File: src/rtl/alu_pkg.sv
// Shared ALU constants: default datapath width, pipeline depth and add/sub opcode encoding.
package alu_pkg;
  localparam int ALU_WIDTH  = 32;
  localparam int ALU_STAGES = 4;

  localparam logic OP_ADD = 1'b0;
  localparam logic OP_SUB = 1'b1;
endpackage

File: src/rtl/add_slice.sv
// SW-bit combinational adder slice: the N-bit generalisation of the full-adder cell.
module add_slice #(
  parameter int SW = 8
) (
  input  logic [SW-1:0] i_a,
  input  logic [SW-1:0] i_b,
  input  logic          i_cin,
  output logic [SW-1:0] o_sum,
  output logic          o_cout
);

  assign {o_cout, o_sum} = {1'b0, i_a} + {1'b0, i_b} + {{SW{1'b0}}, i_cin};

endmodule

File: src/rtl/pipelined_add_sub.sv
// Pipelined WIDTH-bit adder/subtractor: one SW-bit slice per stage, carry registered between
// stages, valid/ready handshake on both sides, flags registered alongside the final result.
module pipelined_add_sub
  import alu_pkg::*;
#(
  parameter int WIDTH  = ALU_WIDTH,
  parameter int STAGES = ALU_STAGES
) (
  input  logic             clk,
  input  logic             rst,
  input  logic             in_valid,
  output logic             in_ready,
  input  logic [WIDTH-1:0] a,
  input  logic [WIDTH-1:0] b,
  input  logic             sub,
  output logic             out_valid,
  input  logic             out_ready,
  output logic [WIDTH-1:0] result,
  output logic             cout,
  output logic             ovf,
  output logic             zero
);

  localparam int SW  = WIDTH / STAGES;
  localparam int MID = (STAGES > 1) ? STAGES - 1 : 1;

  if (STAGES < 1 || STAGES > WIDTH || (WIDTH % STAGES) != 0) begin : g_badParams
    $error("pipelined_add_sub: WIDTH must be a multiple of STAGES, 1 <= STAGES <= WIDTH");
  end

  logic [MID-1:0]   r_midValid;
  logic [MID-1:0]   r_midCarry;
  logic [WIDTH-1:0] r_midA   [MID];
  logic [WIDTH-1:0] r_midB   [MID];
  logic [WIDTH-1:0] r_midSum [MID];

  logic             r_outValid;
  logic [WIDTH-1:0] r_result;
  logic             r_cout;
  logic             r_ovf;
  logic             r_zero;

  logic [STAGES-1:0] w_stValid;
  logic [STAGES-1:0] w_stCin;
  logic [STAGES-1:0] w_sliceCout;
  logic [WIDTH-1:0]  w_stA      [STAGES];
  logic [WIDTH-1:0]  w_stB      [STAGES];
  logic [WIDTH-1:0]  w_stSum    [STAGES];
  logic [WIDTH-1:0]  w_merged   [STAGES];
  logic [SW-1:0]     w_sliceSum [STAGES];
  logic              w_adv;

  // The whole pipe shifts as one unit whenever the output register is free or being drained.
  assign w_adv    = !r_outValid || out_ready;
  assign in_ready = w_adv;

  // Stage 0 takes the raw operands (b pre-inverted for subtract); later stages take the previous register.
  for (genvar k = 0; k < STAGES; k++) begin : g_stage
    if (k == 0) begin : g_first
      assign w_stValid[0] = in_valid;
      assign w_stA[0]     = a;
      assign w_stB[0]     = b ^ {WIDTH{sub}};
      assign w_stSum[0]   = '0;
      assign w_stCin[0]   = sub;
    end else begin : g_next
      assign w_stValid[k] = r_midValid[k-1];
      assign w_stA[k]     = r_midA[k-1];
      assign w_stB[k]     = r_midB[k-1];
      assign w_stSum[k]   = r_midSum[k-1];
      assign w_stCin[k]   = r_midCarry[k-1];
    end

    add_slice #(.SW(SW)) u_slice (
      .i_a    (w_stA[k][k*SW +: SW]),
      .i_b    (w_stB[k][k*SW +: SW]),
      .i_cin  (w_stCin[k]),
      .o_sum  (w_sliceSum[k]),
      .o_cout (w_sliceCout[k])
    );

    assign w_merged[k] = w_stSum[k] | (WIDTH'(w_sliceSum[k]) << (k*SW));
  end

  // Reset clears every valid bit and the visible outputs; data registers hold until overwritten.
  always_ff @(posedge clk) begin
    if (rst) begin
      r_midValid <= '0;
      r_outValid <= 1'b0;
      r_result   <= '0;
      r_cout     <= 1'b0;
      r_ovf      <= 1'b0;
      r_zero     <= 1'b0;
    end else if (w_adv) begin
      for (int i = 0; i < STAGES - 1; i++) begin
        r_midValid[i] <= w_stValid[i];
        r_midCarry[i] <= w_sliceCout[i];
        r_midA[i]     <= w_stA[i];
        r_midB[i]     <= w_stB[i];
        r_midSum[i]   <= w_merged[i];
      end
      r_outValid <= w_stValid[STAGES-1];
      r_result   <= w_merged[STAGES-1];
      r_cout     <= w_sliceCout[STAGES-1];
      r_ovf      <= (w_stA[STAGES-1][WIDTH-1] == w_stB[STAGES-1][WIDTH-1]) &&
                    (w_merged[STAGES-1][WIDTH-1] != w_stA[STAGES-1][WIDTH-1]);
      r_zero     <= (w_merged[STAGES-1] == '0);
    end
  end

  assign out_valid = r_outValid;
  assign result    = r_result;
  assign cout      = r_cout;
  assign ovf       = r_ovf;
  assign zero      = r_zero;

endmodule

File: config.mk
export PLATFORM = asap7
export DESIGN_NAME = pipelined_add_sub
export DESIGN_NICKNAME = d
export VERILOG_FILES = /design/src/rtl/alu_pkg.sv /design/src/rtl/add_slice.sv /design/src/rtl/pipelined_add_sub.sv
export SDC_FILE = /design/constraint.sdc
export NUM_CORES = 1
export LEC_CHECK = 0
export ABC_AREA = 1
export BUFFER_PORTS_ARGS = -buffer_cell BUFx2_ASAP7_75t_R
export CORE_ASPECT_RATIO = 1.4
export CORE_MARGIN = 1
export CORE_UTILIZATION = 55
export CORNER = BC
export CTS_BUF_LIST = BUFx4_ASAP7_75t_R BUFx8_ASAP7_75t_R
export DETAILED_ROUTE_END_ITERATION = 7
export PLACE_DENSITY = 0.8
export RECOVER_POWER = 100
export SYNTH_ARGS = -nofsm -noshare
export SYNTH_HDL_FRONTEND = slang
export SYNTH_SLANG_ARGS = --single-unit
File: constraint.sdc
# times in ps, capacitances in fF
create_clock -name clk -period 257 [get_ports clk]
set_input_delay 12.85 -clock clk [delete_from_list [all_inputs] [get_ports clk]]
set_output_delay 12.85 -clock clk [all_outputs]
set_load 10 [all_outputs]
==> results.txt, run 1 <==
Status = finished, final reports clean
Switching pwr = 1.20 mW
TritonCTS clock tree = built
Detailed Route WL = 2110 µm
Hold-fix buffers, CTS = 177
CP Capture Type = register
Largest net degree at the start of global routing = 45
Synth area leaders = DFFHQNx1 (44%), AO21x1 (11%), NOR2x1 (9.1%)
Vias per cell = 6.13
Synthesized area per cell = 0.135 µm²
Multi-input logic area = 61.4 µm²
Synth top area share = 43.5%
Dpl hpwl = 1400 µm
Core area = 223 µm²
Total clock sinks = 186
Post-synth ARST share = 0%
Synth Flop Type = DFFHQNx1
Worst-path maximum fanout = 35
CTS Buf Count = 17
Die Area = 292 µm²
Antenna viol nets, final = 0
Hold/Removal Path Class = in2reg
Worst EP arrival = 302 ps
Crit Path Class = reg2reg
DRC = 0
Slew headroom = 54.0%
Area growth from synthesis to layout = 22.7%
Unrepaired setup endpoints after global routing = false
Chip width = 14.7 µm
Seq/Total Area, Yosys = 43.5%
Post_cts resized = 0
Endpoints failing setup = 0
Post-placement setup slack = 12.6 ps
Final hold vios = 0
P_leak = 86.5 nW
Clock Skews = 6.63 ps
Setup WS post-layout = 12.4 ps
Final net count = 1278
Synth top cells by count = DFFHQNx1 (186), AO21x1 (153), NOR2x1 (129)
Switch share = 35.3%
Sequential Power Share = 45.9%
Number of port buffers = 105
Max-cap viol count = 0
Clock H-tree levels = 4
Root Buffer = BUFx4
Seq cells post-synth = 186
Pwr Density = 22300 nW/µm²
Combinational Power Share = 30.0%
Max-slew violations = 0
Max frequency = 4090 MHz
Period utilization = 95.2%
Most common cell in the synthesized netlist = DFFHQNx1
Global Route Usage Sum = 9.24%
First-pass GRT wire length = 3550 µm
Dpl cells = 1132
GRT overflow = 0
Total power = 3.40 mW
Clk buf depth = 2
Filler Cell Count = 1073
WL/cell = 1.57 µm
Placed cell area = 134 µm²
Setup TNS = 0 ps
Mapped Area = 125 µm²
Syn Nets = 1004
Worst vdd ir = 7.47 mV
DR iter-0 viols = 186
Minimum clock period = 245 ps
Synth warn = 4
GP Congestion = 0.544
Latest clock arrival within the worst-skew pair = 62 ps
Layout cell share with drive strength beyond 1 = 34.8%
Initial core utilization = 55.9%
Std-Cell Rows = 65
Die height = 19.8 µm
Clock-pin slew on the worst setup and hold paths = 20 ps
DR pass1 iterations = 4
Critical path required time = 314 ps
Post-route design area = 153 µm²
Flip-flop and latch area = 54.2 µm²
Vias in the first global route = 8091
Antenna cell count = 0
Non-Filler Instances = 1342
Mapped Cells = 925
Worst-Margin Slew = 147 ps
Top Ports = 106
Pint = 2.20 mW
DR vias = 8227
Synth cell types = 32
# Post-CTS Setup Buffers = 0
Startpoint types = register
Yosys top cell by area = DFFHQNx1
Clock share of power = 24.1%
==> kinds of logic (layout without fill, tap and decap cells) <==
logic type	count (synthesis)	after routing	share of synthesized area, %
AO/OA/AOI/OAI	289	289	24.4
AND/OR/NAND/NOR	214	214	15.7
flip-flops	186	186	43.5
buffers and inverters	167	454	7.11
XOR/XNOR	56	56	7.27
adder cells (fa/ha/maj)	13	13	1.95
==> worst paths after layout <==
kind                  from       endpoint  slack [ps]  cells past startpoint
max              out_valid  r_midA[0][27]          12                      7
max reg2reg      out_valid  r_midA[0][27]          12                      7
min reg2reg  r_midB[0][63]  r_midB[0][95]          31                      1
min                  b[19]  r_midB[0][19]           3                      5
==> per-stage QoR <==
| step | hold slack [ps] | utilization (%) |
|---|---|---|
| after detailed placement | 28.4 | 60.4 |
| after global routing | 0.212 | 68.6 |
| after global placement | 28.2 | 60.4 |
| final | 3.37 | 68.6 |
| after CTS | 0.495 | 68.8 |
| after floorplan | 9.53 | - |
==> power groups by stage <==
stage	clock, mW	sequential, mW	combinational (mW)
6_report	0.821	1.56	1.02
5_1_grt	0.859	1.57	1.06
4_1_cts	0.830	1.56	1.02
3_5_place_dp	0	1.60	0.944
3_3_place_gp	0	1.60	0.934
2_1_floorplan	0	1.57	0.827
==> metal layers <==
metal  global-route usage (%)  up-vias  routed length (µm)
M7                          0        -                   0
M2                       19.9     4385                 817
M3                       19.6      277                1090
M6                          0        0                   0
M5                       2.91        0                  75
M4                       2.61       73                 123
M1                          -     3492                   -
==> registers in the layout, summed over array words and instances (netlist names) <==
| name | flops |
|---|---|
| r_midA | 48 |
| zero | 1 |
| r_midSum | 48 |
| r_midB | 48 |
| result | 32 |
| out_valid | 1 |
| cout | 1 |
| r_midValid | 3 |
| ovf | 1 |
| r_midCarry | 3 |
==> area by class of cell <==
class | count | area share [%]
clock buffers | 17 | 1.90
well taps | 130 | 2.48
repair buffers | 301 | 14.5
inverters | 121 | 3.49
clock inverters | 15 | 1.96
multi-input cells | 572 | 40.2
flip-flops and latches | 186 | 35.5
==> critical path: stages, from the launching register on <==
cell,delay [ps]
DFFHQNx1,42
NOR2x1,30
NOR2x2,17
BUFx6f,23
BUFx2,57
NOR2x1,18
AO21x1,20
BUFx2,14
==> layout by cell type (no fill, tap or decap), drive strengths merged, types with 2 or more instances in the layout <==
master and instances:
AND2 9, AND3 3, AO21 154, AO22 7, AOI21 15, AOI211 2
AOI22 2, BUF 318, CKINVDC 6, DFFHQN 186, FA 10, INV 130
MAJ 3, NAND2 59, NAND3 3, NOR2 133, NOR3 4, OA21 11
OA211 3, OAI21 60, OAI22 34, OR2 3, XNOR2 11, XOR2 45
Power figures use the tool's default switching activity.
==> inputs of run 2 (changes only) <==
--- a/config.mk
+++ b/config.mk
@@ -17,4 +17,6 @@
 export RECOVER_POWER = 100
 export SYNTH_ARGS = -nofsm -noshare
 export SYNTH_HDL_FRONTEND = slang
+export SYNTH_HIERARCHICAL = 1
+export SYNTH_MINIMUM_KEEP_SIZE = 0
 export SYNTH_SLANG_ARGS = --single-unit
==> results.txt, run 2 <==
Status = finished, final reports clean
Die height = 20.7 µm
M3 WL post-DR = 1150 µm
Most common cell in the synthesized netlist = DFFHQNx1
Synth area leaders = DFFHQNx1 (39%), NOR2x1 (11%), AO21x1 (9.2%)
Final core occ = 65.8%
Filler Cell Count = 1259
First-pass GRT wire length = 3720 µm
Most common cell after layout, fill and taps aside = BUFx2
Vias in the first global route = 8639
Antenna cell count = 0
Vias per cell = 5.92
Crit Path Class = reg2reg
Setup TNS = 0 ps
Synth top area share = 39.3%
DRC = 0
GP Congestion = 0.582
CTS Buf Count = 17
Startpoint types = register
Detailed Route WL = 2190 µm
Worst vdd ir = 7.07 mV
Slew headroom = 55.2%
TritonCTS clock tree = built
Multi-input logic area = 72.9 µm²
DR top layer = M5
Max frequency = 4250 MHz
Area growth from synthesis to layout = 18.6%
Area share of fa/ha/maj cells after synthesis = 1.18%
Minimum clock period = 235 ps
Clk buf depth = 2
Initial core utilization = 55.5%
Yosys top cell by area = DFFHQNx1
Synth Flop Type = DFFHQNx1
Max-slew violations = 0
Unrepaired setup endpoints after global routing = false
Regs by FF count = r_midA: 48 flops, r_midB: 48 flops, r_midSum: 48 flops
Pwr Density = 22300 nW/µm²
Hold/Removal Path Class = in2reg
Die Area = 319 µm²
DR iter-0 viols = 130
Core area = 248 µm²
Synth top cells by count = DFFHQNx1 (186), NOR2x1 (180), INVx1 (153)
Post-synth ARST share = 0%
Max-cap viol count = 0
Latest clock arrival within the worst-skew pair = 61 ps
Global Route Usage Sum = 8.89%
Largest family of logic cells by synthesized area = simple AND/OR/NAND/NOR gates
DR vias = 8688
Top Ports = 106
GRT overflow = 0
Clock H-tree levels = 4
Largest net degree at the start of global routing = 60
Dpl hpwl = 1600 µm
Chip width = 15.4 µm
Antenna viol nets, final = 0
P_leak = 96.2 nW
Flip-flop and latch area = 54.2 µm²
DR pass1 iterations = 3
Compound-cell area share of the yosys netlist = 20.4%
Worst-Margin Slew = 143 ps
Simple-Gate Fraction of Synth Area = 20.4%
WL/cell = 1.49 µm
Endpoints failing setup = 0
Synth cell types = 27
Seq cells post-synth = 186
M2 wire length = 831 µm
Period utilization = 91.5%
Critical path required time = 313 ps
Final hold vios = 0
Final net count = 1394
Mapped Cells = 1061
Syn Nets = 1138
M4 WL = 135 µm
Worst EP arrival = 292 ps
CP Capture Type = register
Root Buffer = BUFx4
Synth warn = 39
Worst-path maximum fanout = 40
Total clock sinks = 186
Synthesized area per cell = 0.130 µm²
Clock Skews = 4.58 ps
Clock-pin slew on the worst setup and hold paths = 15 ps
R2R cell count = 6
Seq/Total Area, Yosys = 39.3%
Xor and xnor area share after synthesis = 10.9%
Layout cell share with drive strength beyond 1 = 32.4%
Mapped Area = 138 µm²
Number of port buffers = 105
Hold path cells = 4
Most frequent cells in the layout = BUFx2 (274), DFFHQNx1 (186), NOR2x1 (182)
Std-Cell Rows = 69
-- run 2: cell count changes in the layout (fill, tap and decap cells not counted), sizes merged, moves of 11 or more --
cell | before | now
NAND2 | 59 | 81
BUF | 318 | 303
NOR2 | 133 | 186
INV | 130 | 171
NAND3 | 3 | 14
XOR2 | 45 | 72
AO22 | 7 | 35
OAI22 | 34 | 0
-- run 2: logic make-up after synthesis --
group | Yosys count
buffers and inverters | 206
DFF | 186
adders and majority gates | 8
AOI/OAI and AO/OA | 274
xor gates and xnor gates | 92
and+or+nand+nor | 295
-- run 2: final cells by class --
type,instances,area share (%)
Timing Repair Buffer,281,12.7
Inverter,162,4.46
Multi-Input combinational cell,669,44.5
Clock inverter,9,0.490
Tap cell,138,2.46
Clock buffer,22,2.22
Sequential cell,186,33.2
-- run 2: worst paths after layout --
check	end	from	slack, ps
worst max-delay path	r_midSum[0][44]	out_valid	22
worst min register to register	r_midB[0][61]	r_midB[0][29]	32
worst min-delay path	r_midSum[0][3]	a[3]	3
worst max register to register	r_midSum[0][44]	out_valid	22
-- run 2: stage by stage --
step	hold WS [ps]	instances	instance area (µm²)	setup slack (ps)	power, mW
after global routing	0.201	1467	164	13.2	3.75
after floorplan	8.11	1061	138	22.5	2.68
after global placement	26.9	1274	148	25.6	2.83
after detailed placement	27.2	1274	148	23.4	2.84
after CTS	0.0160	1463	164	28.3	3.66
final	3.16	1467	164	21.7	3.64
-- run 2: where the power goes --
part           switching [mW]  total, mW  leakage [nW]  internal [mW]
clock network           0.396      0.780          3.72          0.384
logic                   0.742       1.33          63.3          0.586
registers               0.130       1.53          29.2           1.40
-- run 2: worst max-delay path, cell delays in order (launching register included) --
cell      delay, ps
DFFHQNx1         40
NOR2x1           19
NOR2x1           39
INVx3            13
BUFx2            61
NOR2x1           18
AO21x1           19
-- run 2: per-layer routing --
| layer | vias to the layer above | track usage (%) |
|---|---|---|
| M7 | - | 0 |
| M3 | 257 | 19.2 |
| M5 | 0 | 2.88 |
| M2 | 4580 | 18.5 |
| M4 | 69 | 2.50 |
| M1 | 3782 | - |
| M6 | 0 | 0 |
-- run 2: repair_timing --
item	CTS	global route
setup buffers	0	0
endpoints found under the setup margin	0	0
hold buffers	158	4
resized for setup	0	0
endpoints found under the hold margin	60	4
==> inputs of run 3 (changes only) <==
--- a/config.mk
+++ b/config.mk
@@ -5,7 +5,7 @@
 export SDC_FILE = /design/constraint.sdc
 export NUM_CORES = 1
 export LEC_CHECK = 0
-export ABC_AREA = 1
+export ABC_AREA = 0
 export BUFFER_PORTS_ARGS = -buffer_cell BUFx2_ASAP7_75t_R
 export CORE_ASPECT_RATIO = 1.4
 export CORE_MARGIN = 1
==> results.txt, run 3 <==
Layout cell share with drive strength beyond 1 = 46.9%
Most common cell after layout, fill and taps aside = BUFx2
Critical Path, Cell by Cell = INVx2 -> FAx1 -> INVx3 -> FAx1 -> INVx1 -> MAJx2 -> MAJx2 -> AO21x1 -> XOR2x2 -> NOR2x1 -> AND3x1 -> AND4x1 -> AO33x2
Top Ports = 106
Die height = 20.1 µm
Period utilization = 104%
GP Congestion = 0.534
Max-slew violations = 0
Violated checks = negative setup slack
Top Family by Delay on Critical Path = adder cells
DR pass1 iterations = 3
Slew headroom = 50.0%
TritonCTS clock tree = built
Status = complete, but fails checks
Max frequency = 3740 MHz
Unrepaired setup endpoints after global routing = true
Initial core utilization = 55.9%
WL/cell = 1.61 µm
Critical path required time = 308 ps
Synth top area share = 42.4%
CP bufs+invs = 3
Grt M2 use = 17.9%
Max-cap viol count = 0
Area growth from synthesis to layout = 18.7%
Final net count = 1242
Synth cell types = 33
CP Capture Type = register
Synth area leaders = DFFHQNx1 (42%), XOR2x2 (8.5%), NAND2x1 (5.4%)
Vias per cell = 6.28
Chip width = 14.9 µm
Syn Nets = 1009
Setup WS post-layout = -10.2 ps
GRT M4 Usage = 2.30%
DR iter-0 viols = 166
M2 wire length = 764 µm
Synth warn = 39
CTS Buf Count = 17
Most common cell in the synthesized netlist = DFFHQNx1
M4 WL = 129 µm
Startpoint types = register
CP peak stage delay = 40 ps
Mapped Cells = 932
Worst-path maximum fanout = 3
Std-Cell Rows = 66
Pwr Density = 24400 nW/µm²
Post-route design area = 152 µm²
Worst-Margin Slew = 160 ps
M3 Use GR = 19.9%
Endpoints failing setup = 7
Core area = 229 µm²
Total clock sinks = 186
Synth top cells by count = DFFHQNx1 (186), INVx1 (103), NAND2x1 (79)
Mapped Area = 128 µm²
Dpl hpwl = 1490 µm
GRT overflow = 0
Antenna viol nets, final = 0
DRC = 0
Total power = 3.70 mW
Seq cells post-synth = 186
Post-synth ARST share = 0%
Clock Skews = 4.35 ps
Root Buffer = BUFx4
Largest net degree at the start of global routing = 90
Clock-pin slew on the worst setup and hold paths = 16 ps
Detailed Route WL = 2100 µm
Worst EP arrival = 318 ps
Synthesized area per cell = 0.137 µm²
Minimum clock period = 267 ps
Most frequent cells in the layout = BUFx2 (258), DFFHQNx1 (186), INVx1 (101)
Seq/Total Area, Yosys = 42.4%
Global Route Usage Sum = 8.92%
Die Area = 299 µm²
Synth Flop Type = DFFHQNx1
P_leak = 95.4 nW
Final Hold Slack = 4.66 ps
CP max-delay cell = DFFHQNx1
M3 WL post-DR = 1140 µm
Placed cell area = 137 µm²
Vias in the first global route = 8069
Regs by FF count = r_midA: 48 flops, r_midB: 48 flops, r_midSum: 48 flops
Worst vdd ir = 6.04 mV
Latest clock arrival within the worst-skew pair = 60 ps
Antenna cell count = 0
Hold/Removal Path Class = in2reg
Crit Path Class = reg2reg
Yosys top cell by area = DFFHQNx1
Grt peak-use layer = M3
DR vias = 8224
Clock H-tree levels = 4
Clk buf depth = 2
First-pass GRT wire length = 3550 µm
Final hold vios = 0
Number of port buffers = 105
Filler Cell Count = 1084
==> run 3: final cells by class <==
type	count	area, µm²	share of cell area, %
Multi-Input combinational cell	585	64.0	42.1
Sequential cell	186	54.2	35.7
Timing Repair Buffer	266	19.6	12.9
Inverter	109	4.97	3.27
Tap cell	132	3.85	2.53
Clock buffer	19	3.18	2.09
Clock inverter	13	2.19	1.44
==> run 3: worst register-to-register path, stage by stage (launching register included) <==
cell	delay, ps
DFFHQNx1	40
INVx2	9
FAx1	25
INVx3	10
FAx1	20
INVx1	9
MAJx2	20
MAJx2	22
AO21x1	17
XOR2x2	20
NOR2x1	7
AND3x1	18
AND4x1	20
AO33x2	21
==> run 3: worst paths after layout <==
kind / start / to / slack [ps] / cells past startpoint
hold reg to reg: r_midSum[0][14] / r_midSum[0][14] / 36 / 1
hold / removal: a[4] / r_midSum[0][4] / 5 / 4
setup reg to reg: r_midA[0][88] / zero / -10 / 13
setup / recovery: r_midA[0][88] / zero / -10 / 13
==> run 3: timing repair <==
| action | CTS | global route |
|---|---|---|
| endpoints found under the setup margin | 2 | 2 |
| setup buffers | 0 | 0 |
| pin swaps | 2 | 1 |
| hold buffers | 140 | 2 |
| resized for setup | 2 | 3 |
| endpoints found under the hold margin | 54 | 2 |
==> run 3: metrics by stage <==
stage | std cells | worst slack [ps] | setup TNS (ps) | util [%]
finish | 1310 | -10.2 | -23.5 | 66.4
global route | 1310 | -20.1 | -85.3 | 66.4
CTS | 1308 | -11.3 | -11.3 | 66.5
detailed placement | 1136 | -15.0 | -15.0 | 59.7
global placement | 1136 | -9.52 | -9.52 | 59.7
floorplan | 932 | -8.83 | -8.83 | -
==> run 3: kinds of logic after synthesis <==
logic type                 Yosys count  share of synthesized area, %
and+or+nand+nor                    258                          18.3
adders and majority gates           36                          4.14
buffers and inverters              161                          7.69
DFF                                186                          42.4
xor gates and xnor gates            76                          9.52
AOI/OAI and AO/OA                  215                          17.9
==> run 3: metal layers <==
layer | up-vias | share of wire (%)
M6 | 0 | 0
M2 | 4341 | 36
M3 | 309 | 54
M5 | 0 | 3.5
M4 | 70 | 6.1
M1 | 3504 | -
M7 | - | 0
==> run 3: power breakdown <==
group | switching (mW) | internal, mW | total [mW]
Sequential | 0.148 | 1.43 | 1.58
Clock | 0.433 | 0.358 | 0.791
Combinational | 0.643 | 0.687 | 1.33
